[src/rtl/RSA_pkg.sv]
// Shared RSA types: job payload, result word and the job-arbiter FSM encoding.
package RSA_pkg;

    localparam int unsigned KEY_W = 32;

    typedef logic [KEY_W-1:0] KeyType;

    typedef struct packed {
        KeyType msg;
        KeyType key;
        KeyType modulus;
    } RSAModIn;

    typedef KeyType RSAModOut;

    typedef enum logic [2:0] {
        IDLE,
        ACCEPT,
        ISSUE,
        WAIT,
        DELIVER
    } RSAArbState;

endpackage

[src/rtl/rr_pick.sv]
// Round-robin pick: first set request strictly after index `last`, wrapping around.
module rr_pick #(
    parameter  int unsigned N    = 4,
    localparam int unsigned ID_W = (N > 1) ? $clog2(N) : 1
) (
    input  logic [N-1:0]    req,
    input  logic [ID_W-1:0] last,
    output logic            any,
    output logic [ID_W-1:0] idx
);

    logic [ID_W-1:0] cand;

    // Scan offsets from farthest to nearest so the nearest requester after `last` wins.
    always_comb begin
        any  = |req;
        idx  = '0;
        cand = '0;
        for (int unsigned off = N; off >= 1; off--) begin
            cand = ID_W'((32'(last) + off) % N);
            if (req[cand]) begin
                idx = cand;
            end
        end
    end

endmodule

[src/rtl/rsa_job_arbiter.sv]
// Round-robin job arbiter sharing one RSA modexp core among N_REQ requesters.
// Define RSA_JOB_ARBITER_STATS_EN to add the stat_jobs / stat_busy counters.
module rsa_job_arbiter
    import RSA_pkg::*;
#(
    parameter  int unsigned N_REQ = 4,
    localparam int unsigned ID_W  = $clog2(N_REQ)
) (
    input  logic                  clk,
    input  logic                  rst,
    input  logic [N_REQ-1:0]      req_valid,
    output logic [N_REQ-1:0]      req_ready,
    input  RSAModIn [N_REQ-1:0]   req_in,
    output logic [N_REQ-1:0]      resp_valid,
    input  logic [N_REQ-1:0]      resp_ready,
    output RSAModOut              resp_data,
    output logic [ID_W-1:0]       resp_id,
    output logic                  core_valid,
    input  logic                  core_ready,
    output RSAModIn               core_in,
    input  logic                  core_out_valid,
    output logic                  core_out_ready,
    input  RSAModOut              core_out
`ifdef RSA_JOB_ARBITER_STATS_EN
    ,
    output logic [31:0]           stat_jobs,
    output logic [31:0]           stat_busy
`endif
);

    RSAArbState      state_q, state_d;
    logic [ID_W-1:0] grant_id_q, grant_id_d;
    logic [ID_W-1:0] last_grant_q, last_grant_d;
    logic [ID_W-1:0] resp_id_q, resp_id_d;
    RSAModIn         core_in_q, core_in_d;
    RSAModOut        resp_data_q, resp_data_d;

    logic            pick_any;
    logic [ID_W-1:0] pick_idx;

    rr_pick #(.N(N_REQ)) u_pick (
        .req  (req_valid),
        .last (last_grant_q),
        .any  (pick_any),
        .idx  (pick_idx)
    );

    always_ff @(posedge clk or posedge rst) begin
        if (rst) begin
            state_q      <= IDLE;
            grant_id_q   <= '0;
            last_grant_q <= ID_W'(N_REQ - 1);
            resp_id_q    <= '0;
            core_in_q    <= '0;
            resp_data_q  <= '0;
        end else begin
            state_q      <= state_d;
            grant_id_q   <= grant_id_d;
            last_grant_q <= last_grant_d;
            resp_id_q    <= resp_id_d;
            core_in_q    <= core_in_d;
            resp_data_q  <= resp_data_d;
        end
    end

    always_comb begin
        state_d      = state_q;
        grant_id_d   = grant_id_q;
        last_grant_d = last_grant_q;
        resp_id_d    = resp_id_q;
        core_in_d    = core_in_q;
        resp_data_d  = resp_data_q;
        case (state_q)
            IDLE: begin
                if (pick_any) begin
                    grant_id_d = pick_idx;
                    state_d    = ACCEPT;
                end
            end
            ACCEPT: begin
                // A dropped valid abandons the grant without touching fairness state.
                if (req_valid[grant_id_q]) begin
                    core_in_d = req_in[grant_id_q];
                    state_d   = ISSUE;
                end else begin
                    state_d = IDLE;
                end
            end
            ISSUE: begin
                if (core_ready) begin
                    state_d = WAIT;
                end
            end
            WAIT: begin
                if (core_out_valid) begin
                    resp_data_d = core_out;
                    resp_id_d   = grant_id_q;
                    state_d     = DELIVER;
                end
            end
            DELIVER: begin
                if (resp_ready[grant_id_q]) begin
                    last_grant_d = grant_id_q;
                    state_d      = IDLE;
                end
            end
            default: state_d = IDLE;
        endcase
    end

    always_comb begin
        req_ready      = '0;
        resp_valid     = '0;
        core_valid     = 1'b0;
        core_out_ready = 1'b0;
        case (state_q)
            ACCEPT:  req_ready[grant_id_q]  = 1'b1;
            ISSUE:   core_valid             = 1'b1;
            WAIT:    core_out_ready         = 1'b1;
            DELIVER: resp_valid[grant_id_q] = 1'b1;
            default: ;
        endcase
    end

    assign core_in   = core_in_q;
    assign resp_data = resp_data_q;
    assign resp_id   = resp_id_q;

`ifdef RSA_JOB_ARBITER_STATS_EN
    logic [31:0] stat_jobs_q, stat_jobs_d;
    logic [31:0] stat_busy_q, stat_busy_d;

    always_ff @(posedge clk or posedge rst) begin
        if (rst) begin
            stat_jobs_q <= '0;
            stat_busy_q <= '0;
        end else begin
            stat_jobs_q <= stat_jobs_d;
            stat_busy_q <= stat_busy_d;
        end
    end

    always_comb begin
        stat_jobs_d = stat_jobs_q;
        stat_busy_d = stat_busy_q;
        if (state_q == DELIVER && resp_ready[grant_id_q] && stat_jobs_q != '1) begin
            stat_jobs_d = stat_jobs_q + 32'd1;
        end
        if (state_q != IDLE && stat_busy_q != '1) begin
            stat_busy_d = stat_busy_q + 32'd1;
        end
    end

    assign stat_jobs = stat_jobs_q;
    assign stat_busy = stat_busy_q;
`endif

endmodule

[config.mk]
export PLATFORM = asap7
export DESIGN_NAME = rsa_job_arbiter
export DESIGN_NICKNAME = d
export VERILOG_FILES = /design/src/rtl/RSA_pkg.sv /design/src/rtl/rr_pick.sv /design/src/rtl/rsa_job_arbiter.sv
export SDC_FILE = /design/constraint.sdc
export NUM_CORES = 1
export LEC_CHECK = 0
export BUFFER_PORTS_ARGS = -buffer_cell BUFx4_ASAP7_75t_R
export CAP_MARGIN = 20
export CORE_MARGIN = 0.5
export CORE_UTILIZATION = 40
export CORNER = BC
export CTS_CLUSTER_SIZE = 40
export DETAILED_ROUTE_END_ITERATION = 7
export GPL_ROUTABILITY_DRIVEN = 0
export GPL_TIMING_DRIVEN = 1
export PLACE_DENSITY = 0.78
export SLEW_MARGIN = 40
export SYNTH_ARGS = -nofsm -noshare
export SYNTH_HDL_FRONTEND = slang
export SYNTH_SLANG_ARGS = --single-unit
[constraint.sdc]
# times in ps, capacitances in fF
create_clock -name clk -period 470 [get_ports clk]
set_clock_uncertainty 5 [all_clocks]
set_input_delay 70.5 -clock clk [delete_from_list [all_inputs] [get_ports clk]]
set_output_delay 70.5 -clock clk [all_outputs]
set_load 1 [all_outputs]
## Yosys cells after proc, flatten, opt, wreduce, memory -nomap -nowiden

Cells that the tools add are included.

- Register bits after elaboration: 137
- Bits of input ports: 428
- Output and inout bits: 140

- Add/subtract/negate cells: 4
- Magnitude comparators: 6
- Equality and inequality tests: 8
- Mux-type cells: 30
- Reduce and logical (&&, ||, !) cells: 8

Operator list:

| kind | count |
|---|---|
| $bmux 96 s2 | 1 |
| $mux 96 | 1 |
| $lt 2x3->1 const B | 5 |
| $pmux 3 s5 | 1 |
| $bmux 1 s2 | 6 |
| $mux 3 | 4 |
| $mux 2 | 5 |
| $mux 1 | 9 |
| $mux 4 | 2 |
| $ne 2x2->1 const B | 4 |
| $reduce_and 2->1 | 4 |
| $eq 3x2->1 const B | 2 |
| $add 2x1->2 const B | 2 |
| $add 2x2->2 const B | 2 |
| $reduce_and 4->1 | 1 |
| $reduce_or 4->1 | 1 |
| $eq 3x1->1 const B | 1 |
| $eq 3x3->1 const B | 1 |
| $logic_not 3->1 | 1 |
| $demux 1 s2 | 1 |
| $ge 2x1->1 const B | 1 |
| $logic_and 1x1->1 | 1 |

## Logic depth before layout (Yosys ltp)

Gate-level depths: netlist of the first run.

- Depth after elaboration: 7
- Mapped depth: 8
- Depth with buffers taken out: 4

## By module

From an unflattened synthesis of the first run, not the netlist that was laid out.

- Cells, all modules: 1285
- Area, all modules: 146.850 um^2

By module, submodules not included:

| module | instances | cells each | area each (um^2) | sequential area each (um^2) |
|---|---|---|---|---|
| rsa_job_arbiter | 1 | 1269 | 145.538 | 51.934 |
| rr_pick | 1 | 16 | 1.312 | 0.000 |

## Worst setup path before layout of the first run

No wires, ideal clock.

- Path type: flip-flop to output port
- From: register grant_id_q[0]
- To: output port req_ready[1]
- Arrival time: 159.5 ps
- Required time: 394.5 ps
- Slack: 235.0 ps
- Cell stages (with the launch flop): 6
- Path buffers: 3
- Path through: DFFASRHQNx1 BUFx3 INVx2 BUFx2 BUFx2 AND3x1

- Cells in the longest elaborated chain, start to end: 5
- Elaborated cells between the ends (all ways): 6

Ends and longest elaborated chain:

| what | line | source |
|---|---|---|
| start, declared | rsa_job_arbiter.sv:32 | `logic [ID_W-1:0] grant_id_q, grant_id_d;` |
| start signal, assigned | rsa_job_arbiter.sv:58 | `grant_id_q <= grant_id_d;` |
| $lt 2x3->1 (implied by the code) or $ge 2x1->1 (tied branches) | rsa_job_arbiter.sv:117 | `ACCEPT: req_ready[grant_id_q] = 1'b1;` |
| $logic_and 1x1->1 (implied by the code) | rsa_job_arbiter.sv:117 |  |
| $mux 1 (implied by the code) | rsa_job_arbiter.sv:117 |  |
| $demux 1 s2 (*) | rsa_job_arbiter.sv:117 |  |
| $mux 4 (*) | rsa_job_arbiter.sv:116 | `case (state_q)` |
| end, declared | rsa_job_arbiter.sv:12 | `output logic [N_REQ-1:0] req_ready,` |

Every way passes the cells marked *; elsewhere a longest branch is shown, timed or not.

## Worst setup path in the final report of the first run

- From: register grant_id_q[1]
- To: output port resp_valid[3]

- Cells in the longest elaborated chain, start to end: 5
- Elaborated cells between the ends (all ways): 6

Ends and longest elaborated chain:

| what | line | source |
|---|---|---|
| $lt 2x3->1 (implied by the code) or $ge 2x1->1 (tied branches) | rsa_job_arbiter.sv:120 | `DELIVER: resp_valid[grant_id_q] = 1'b1;` |
| $logic_and 1x1->1 (implied by the code) | rsa_job_arbiter.sv:120 |  |
| $mux 1 (implied by the code) | rsa_job_arbiter.sv:120 |  |
| $demux 1 s2 (*) | rsa_job_arbiter.sv:120 |  |
| $mux 4 (*) | rsa_job_arbiter.sv:116 |  |
| end, declared | rsa_job_arbiter.sv:14 | `output logic [N_REQ-1:0] resp_valid,` |

Marked as above.

==> reports/results.ini, run 1 <==
[run_status]
status = finished clean

[worst_setup_path]
cp-startpoint = grant_id_q[1]
r2r_slack_ps = 168
critPathArrivalTime_ps = 328
reg2regPathDepth = 5
r2r-start = grant_id_q[0]
crit_fanout = 56
worstSetupEndpointType = primary output
start_kind = register
worst_ep_required_time_ps = 395
crit_path_end = resp_valid[3]
r2r-end = core_in[23]
crit_type = register to primary output

[sta]
clock.fmax_mhz = 2480
rsz0062_at_grt = false
setup-tns-final_ps = 0
whs_ps = 21.4
min_period_ps = 403
drv_slew = 0
final-setup-viol-count = 0
worst_pin_slew_ps = 197
fin_crit_sh_pct = 85.8
final_hold_viol_count = 0
slew_headroom_pct = 38.4

[layout]
fin_cells = 2089
n_fill_cell = 2121
layout-drive-gt1-share_pct = 50.4
diodes = 0
nNetsFinal = 2356
register_area_um2 = 51.9
multi_input_area_um2 = 92.3
final_area_um2 = 235
areaGrowthSynthToFinish_pct = 43.3

[cts]
cts_inserted_buffers = 17
clock_path_buffers = 2
cts_hold_buf = 0
cts_tree = done
cts_root_buf = BUFx4
path_clk_slew_ps = 13
htreeDepth = 4
clk-insertion-delay-late_ps = 62
numClockSinks = 137
cts_setup_buffers = 0
ctsResizeCount = 0

[die]
initial_core_util_pct = 40.6
io_pins = 568
core_area_um2 = 404
dieHeight_um = 21.2
fp.dieW_um = 21.2
fp-row-count = 74
die-area_um2 = 451

[drt]
drtPass1Iterations = 4
drtIter0Drc = 285
drcViolationCount = 0
dr_total_vias = 14500
dr_wl_m3_um = 2130
detail_route.wl_per_cell_um = 2.22
m4_length_um = 567
totalWireLength_um = 4630
vias_per_cell = 6.95
wirelength_m2_um = 1610
ant_nets = 0

[yosys]
yosysSeqAreaShare_pct = 31.7
syn-cell-area_um2 = 164
ys_ff_latch = 137
syn_avg_cell_area_um2 = 0.127
synth_ff_type = DFFASRHQNx1
async_flop_share_pct = 100
synth.distinct_cells = 28
yosys_warnings = 1
syn-instance-count = 1292

[grt]
first_global_vias = 13700
grt_remaining_overflow = 0
grt_util_all_layers_pct = 12.2
grt_max_degree = 132
grt_pass1_wl_um = 7120

[placed_design]
dp.cells = 2047
place_area_um2 = 226
dpl.hpwl_um = 3520
io_buffers = 567

[pwr]
p_per_area_mw_per_mm2 = 17000
leakage_nw = 140
vdd_ir_drop_max_uv = 7380

[min_path]
min_path_type = primary input to register

[job]
maxCapViolCount = 0

==> kinds of logic (layout without fill, tap and decap cells) <==
kind of cell | count (synthesis) | in the layout | synth area share, %
buffers and inverters | 360 | 873 | 12.1
AOI/OAI and AO/OA | 535 | 535 | 42.3
other | 1 | 137 | 0.0267
and+or+nand+nor | 259 | 259 | 14.0
DFF | 137 | 137 | 31.7
==> per-layer routing <==
layer | up-vias | part of all wire, % | global-route usage, %
M2 | 7573 | 35 | 27.4
M1 | 5427 | - | -
M4 | 381 | 12 | 4.64
M6 | 4 | 0 | 0.0140
M5 | 6 | 6.8 | 4.82
M3 | 1119 | 46 | 23.3
M7 | - | 0.11 | 0
==> critical path, cell delays in order, from the launching register on <==
cell	delay [ps]
DFFASRHQNx1	48
BUFx6f	23
BUFx16f	33
NOR2x1	30
AND2x2	22
BUFx4	19
==> where the power goes <==
part / internal, mW / switching, mW / total, mW
Combinational: 1.35 / 1.29 / 2.64
Sequential: 0.755 / 0.141 / 0.896
Clock: 0.254 / 0.208 / 0.462
Total: 2.35 / 1.64 / 3.99
==> per-stage QoR <==
stage | setup WS, ps | util [%] | total power [mW]
final | 66.7 | 58.2 | 3.99
after CTS | 129 | 57.4 | 3.93
after global routing | 79.4 | 58.2 | 4.13
after floorplan | 37.1 | - | 2.85
after detailed placement | 161 | 55.9 | 3.47
after global placement | 164 | 55.9 | 3.44
==> cell usage after synthesis (3+ instances only) <==
cell         number  area share [%]
AND2x2            4            0.21
AND3x1           12            0.64
AO21x1           98             5.2
AOI21x1          98             7.0
BUFx2           103             4.6
BUFx3             9            0.48
BUFx4f            4            0.28
BUFx6f            3            0.27
DFFASRHQNx1     137              32
INVx1           238             6.3
INVx2             3            0.11
NAND2x1         135             7.2
OA211x2         101             7.2
OA21x2           36             2.2
OA31x2           97              13
OAI21x1          98             7.0
OR2x2            99             5.3
OR3x1             3            0.16
==> state kept, by name, summed over array words and instances, names as in the netlist <==
name and count:
core_in 96, resp_data 32, state_q 3, grant_id_q 2
last_grant_q 2, resp_id 2
==> cells in the final DEF (no fill, tap or decap), types with 12 or more instances in the layout <==
cell,synthesis,routed
DFFASRHQNx1,137,137
AND3x1,12,12
NAND2x1,135,135
AOI21x1,98,98
BUFx4,0,568
AO21x1,98,98
OAI21x1,98,98
OA31x2,97,97
OA21x2,36,36
BUFx3,9,14
BUFx10,0,16
TIEHIx1,1,137
OR2x2,99,99
INVx1,238,237
OA211x2,101,101
==> worst min path at each step <==
stage | from | to | slack (ps) | cells after the start
after detailed placement | last_grant_q[1] | last_grant_q[1] | 41 | 1
after global placement | last_grant_q[1] | last_grant_q[1] | 40 | 1
final | core_out[9] | resp_data[9] | 21 | 2
after global routing | core_out[23] | resp_data[23] | 17 | 2
after floorplan | last_grant_q[1] | last_grant_q[1] | 37 | 1
after CTS | core_out[9] | resp_data[9] | 19 | 2
==> final cells by class <==
type,instances,area share (%)
clock inverter,12,0.968
clock buffer,20,1.68
timing repair buffer,600,27.1
inverter,241,4.53
tap,148,1.84
sequential,137,22.1
tie,137,2.55
multi-input combinational,794,39.3
Power figures use the tool's default switching activity.
==> run 2: changes to the inputs <==
--- a/config.mk
+++ b/config.mk
@@ -14,7 +14,7 @@
 export DETAILED_ROUTE_END_ITERATION = 7
 export GPL_ROUTABILITY_DRIVEN = 0
 export GPL_TIMING_DRIVEN = 1
-export PLACE_DENSITY = 0.78
+export PLACE_DENSITY_LB_ADDON = 0.12
 export SLEW_MARGIN = 40
 export SYNTH_ARGS = -nofsm -noshare
 export SYNTH_HDL_FRONTEND = slang
==> reports/results.ini, run 2 (synthesis results as in run 1) <==
[drt]
vias_per_cell = 6.84  ; was 6.95
drcViolationCount = 0  ; unchanged
totalWireLength_um = 4620  ; was 4630 um
drtPass1Iterations = 4  ; unchanged
ant_nets = 0  ; unchanged
detail_route.wl_per_cell_um = 2.22  ; about the same
dr_total_vias = 14200  ; was 14,500
drtIter0Drc = 275  ; was 285

[cts]
numClockSinks = 137  ; unchanged
cts_inserted_buffers = 17  ; unchanged
path_clk_slew_ps = 14  ; was 13 ps
ctsResizeCount = 0  ; unchanged
cts_tree = done  ; unchanged
cts_setup_buffers = 0  ; unchanged
clk-insertion-delay-late_ps = 63  ; was 62 ps
clock_path_buffers = 2  ; unchanged
cts_hold_buf = 0  ; unchanged
cts_root_buf = BUFx4  ; unchanged
htreeDepth = 4  ; unchanged

[die]
initial_core_util_pct = 40.6  ; unchanged
fp.dieW_um = 21.2  ; unchanged
io_pins = 568  ; unchanged
dieHeight_um = 21.2  ; unchanged
fp-row-count = 74  ; unchanged
core_area_um2 = 404  ; unchanged
die-area_um2 = 451  ; unchanged

[layout]
layout-drive-gt1-share_pct = 50.2  ; was 50.4%
nNetsFinal = 2348  ; was 2,356
final_cell_mix = BUFx4, INVx1, DFFASRHQNx1, TIEHIx1, NAND2x1  ; unchanged
diodes = 0  ; unchanged
areaGrowthSynthToFinish_pct = 43.0  ; was 43.3%
utilization_pct = 58.1  ; was 58.2%
largest_register_ff_count = 96  ; unchanged
final_common_cell = BUFx4  ; unchanged

[sta]
rsz0062_at_grt = false  ; unchanged
final_hold_viol_count = 0  ; unchanged
setup-tns-final_ps = 0  ; unchanged
worst_pin_slew_ps = 195  ; was 197 ps
min_period_ps = 356  ; was 403 ps
whs_ps = 19.4  ; was 21.4 ps
final-setup-viol-count = 0  ; unchanged
clock.fmax_mhz = 2810  ; was 2480 MHz
fin_crit_sh_pct = 75.7  ; was 85.8%
slew_headroom_pct = 39.0  ; was 38.4%
fin_ws_ps = 114  ; was 66.7 ps
drv_slew = 0  ; unchanged

[worst_setup_path]
cp_slowest_stage_delay_ps = 48  ; about the same
reg2regPathDepth = 5  ; unchanged
r2r-start = state_q[2]  ; was grant_id_q[0]
crit_type = register to primary output  ; unchanged
crit_path_top_delay_cell = DFFASRHQNx1  ; unchanged
cp-startpoint = grant_id_q[1]  ; unchanged
worst_ep_required_time_ps = 395  ; about the same
critPathArrivalTime_ps = 280  ; was 328 ps
start_kind = register  ; unchanged
worstSetupEndpointType = primary output  ; unchanged
crit_fanout = 60  ; was 56
path_cells = BUFx6f -> BUFx16f -> NOR2x1 -> AND2x2 -> BUFx4  ; unchanged

[grt]
grt_util_all_layers_pct = 12.2  ; about the same
grt_pass1_wl_um = 7110  ; was 7120 um
grt_max_degree = 107  ; was 132
first_global_vias = 13600  ; was 13,700
grt_remaining_overflow = 0  ; unchanged

[pwr]
leakage_nw = 140  ; about the same
fin_total_pwr_mw = 3.95  ; was 3.99 mW
vdd_ir_drop_max_uv = 6750  ; was 7380 uV
p_per_area_mw_per_mm2 = 16800  ; was 17,000 mW/mm2

[placed_design]
dpl.hpwl_um = 3460  ; was 3520 um
dp_slack_ps = 178  ; was 161 ps
io_buffers = 567  ; unchanged

[run_status]
status = finished clean  ; unchanged

[min_path]
min_path_type = primary input to asynchronous set/reset pin  ; was primary input to register

[job]
maxCapViolCount = 0  ; unchanged

-- run 2: per-stage QoR --
stage / cells / cell area (um2)
finish: 2081 / 234
global route: 2081 / 234
CTS: 2074 / 232
detailed placement: 2042 / 226
global placement: 2039 / 225
floorplan: 1428 / 170
-- run 2: final timing paths --
| check | end | slack, ps |
|---|---|---|
| worst max-delay path | resp_valid[3] | 114 |
| worst min-delay path | core_in[80] | 19 |
| worst max register to register | core_in[85] | 143 |
| worst min register to register | last_grant_q[1] | 41 |
| max in group asynchronous | resp_data[29] | 340 |
| min in group clk | resp_data[1] | 20 |
-- run 2: report_power, final --
group,internal (mW),switching [mW]
Combinational,1.31,1.28
Clock,0.241,0.221
Sequential,0.755,0.141
-- run 2: cell type report --
cell class	count	area, um2
clock inverter	14	3.03
sequential	137	51.9
fill	2295	169
tie	137	5.99
multi-input combinational	794	92.3
inverter	241	10.6
timing repair buffer	592	62.7
tap	148	4.32
clock buffer	18	3.60
-- run 2: critical path: cells and delay by family (launching register included) --
| family | cells | cell delay, ps |
|---|---|---|
| AND/OR/NAND/NOR | 2 | 46 |
| flip-flops | 1 | 48 |
| buffers and inverters | 3 | 75 |
-- run 2: layer usage --
metal	GRT usage [%]	routed length, um	share of wire [%]
M2	27.5	1650	36
M3	22.0	2050	44
M4	6.26	618	13
M5	4.82	302	6.5
M6	0	0	0
M7	0	2	0.043
==> run 3: changes to the inputs <==
==> constraint.sdc (replaced) <==
# times in ps, capacitances in fF
create_clock -name clk -period 340 [get_ports clk]
set_clock_uncertainty 5 [all_clocks]
set_input_delay 51 -clock clk [delete_from_list [all_inputs] [get_ports clk]]
set_output_delay 51 -clock clk [all_outputs]
set_load 1 [all_outputs]
==> reports/results.ini, run 3 (synthesis results as in run 1) <==
[run_status]
status = finished clean  ; unchanged

[die]
io_pins = 568  ; unchanged
initial_core_util_pct = 40.6  ; unchanged
die-area_um2 = 451  ; unchanged
fp-row-count = 74  ; unchanged
dieHeight_um = 21.2  ; unchanged
core_area_um2 = 404  ; unchanged
fp.dieW_um = 21.2  ; unchanged

[drt]
drcViolationCount = 0  ; unchanged
drtIter0Drc = 263  ; was 275
ant_nets = 0  ; unchanged
drtPass1Iterations = 3  ; was 4
totalWireLength_um = 4660  ; was 4620 um
dr_total_vias = 14600  ; was 14,200
detail_route.wl_per_cell_um = 2.20  ; was 2.22 um
vias_per_cell = 6.88  ; was 6.84

[worst_setup_path]
start_kind = register  ; unchanged
crit_fanout = 105  ; was 60
worst_ep_required_time_ps = 284  ; was 395 ps
crit_type = register to primary output  ; unchanged
worstSetupEndpointType = primary output  ; unchanged
critPathArrivalTime_ps = 281  ; was 280 ps

[cts]
ctsResizeCount = 0  ; unchanged
cts_hold_buf = 33  ; was 0
numClockSinks = 137  ; unchanged
clock_path_buffers = 2  ; unchanged
clk-insertion-delay-late_ps = 64  ; was 63 ps
path_clk_slew_ps = 14  ; about the same
cts_setup_buffers = 0  ; unchanged
cts_root_buf = BUFx4  ; unchanged
htreeDepth = 4  ; unchanged
cts_tree = done  ; unchanged
cts_inserted_buffers = 17  ; unchanged

[pwr]
leakage_nw = 139  ; was 140 nW
p_per_area_mw_per_mm2 = 23000  ; was 16,800 mW/mm2
vdd_ir_drop_max_uv = 10200  ; was 6750 uV
fin_total_pwr_mw = 5.42  ; was 3.95 mW

[sta]
min_period_ps = 337
fin_crit_sh_pct = 99.1
final-setup-viol-count = 0  ; unchanged
clock.fmax_mhz = 2970
rsz0062_at_grt = false  ; unchanged
final_hold_viol_count = 0  ; unchanged
setup-tns-final_ps = 0  ; unchanged
slew_headroom_pct = 34.4  ; was 39.0%
drv_slew = 0  ; unchanged
worst_pin_slew_ps = 210  ; was 195 ps

[placed_design]
io_buffers = 567  ; unchanged
dp.cells = 2051  ; was 2,042
dpl.hpwl_um = 3520  ; was 3460 um

[layout]
largest_register_ff_count = 96  ; unchanged
areaGrowthSynthToFinish_pct = 43.8  ; was 43.0%
diodes = 0  ; unchanged
utilization_pct = 58.4  ; was 58.1%
nNetsFinal = 2384  ; was 2,348
fin_cells = 2117  ; was 2,081
layout-drive-gt1-share_pct = 51.1  ; was 50.2%
final_cell_mix = BUFx4, INVx1, DFFASRHQNx1, TIEHIx1, NAND2x1  ; unchanged
final_common_cell = BUFx4  ; unchanged

[grt]
grt_remaining_overflow = 0  ; unchanged
grt_pass1_wl_um = 7230  ; was 7110 um
grt_util_all_layers_pct = 12.4  ; was 12.2%
first_global_vias = 14000  ; was 13,600
grt_max_degree = 106  ; was 107

[min_path]
min_path_type = primary input to asynchronous set/reset pin  ; unchanged

[job]
maxCapViolCount = 0  ; unchanged

run 3: cell count changes in the layout (fill, tap and decap cells not counted), sizes merged:
cell     before  now
BUF         610  645
CKINVDC       7    8
run 3: routing by layer:
metal | routed length (um) | up-vias | global-route usage (%)
M3 | 2110 | 1074 | 23.4
M5 | 298 | 2 | 4.95
M6 | 0 | 0 | 0
M2 | 1640 | 7678 | 27.5
M1 | - | 5483 | -
M7 | 0 | - | 0
M4 | 603 | 325 | 5.73
run 3: path summary, 6_finish.rpt:
kind                       cells after the start         endpoint  slack, ps             from
setup / recovery                               4    resp_valid[3]          3    grant_id_q[1]
hold / removal                                 2    resp_data[28]          6              rst
setup reg to reg                               5      core_in[64]         53       state_q[2]
hold reg to reg                                1  last_grant_q[1]         40  last_grant_q[1]
max in group asynchronous                      3      core_in[15]        243              rst
min in group clk                               3     resp_data[6]         12      core_out[6]
run 3: area by class of cell:
class	count	area, um2
clock inverters	15	3.41
flip-flops and latches	137	51.9
tie cells	137	5.99
clock buffers	17	3.37
repair buffers	628	63.8
fillers	2282	168
well taps	148	4.32
inverters	241	10.6
multi-input cells	794	92.3
run 3: through the flow:
step	worst slack, ps	hold WS (ps)	instance area, um2
after floorplan	103	37.1	170
after global routing	3.01	2.77	236
after detailed placement	87.7	39.9	226
after CTS	32.9	3.54	235
after global placement	86.8	39.5	226
final	3.16	5.67	236
run 3: worst max-delay path, stage by stage, from the launching register on:
cell	delay (ps)
DFFASRHQNx1	50
BUFx6f	34
NOR2x1	34
AND2x2	23
BUFx4	18
run 3: report_power, final:
group | internal, mW | switching, mW
registers | 1.04 | 0.190
logic | 1.78 | 1.77
clock network | 0.319 | 0.319
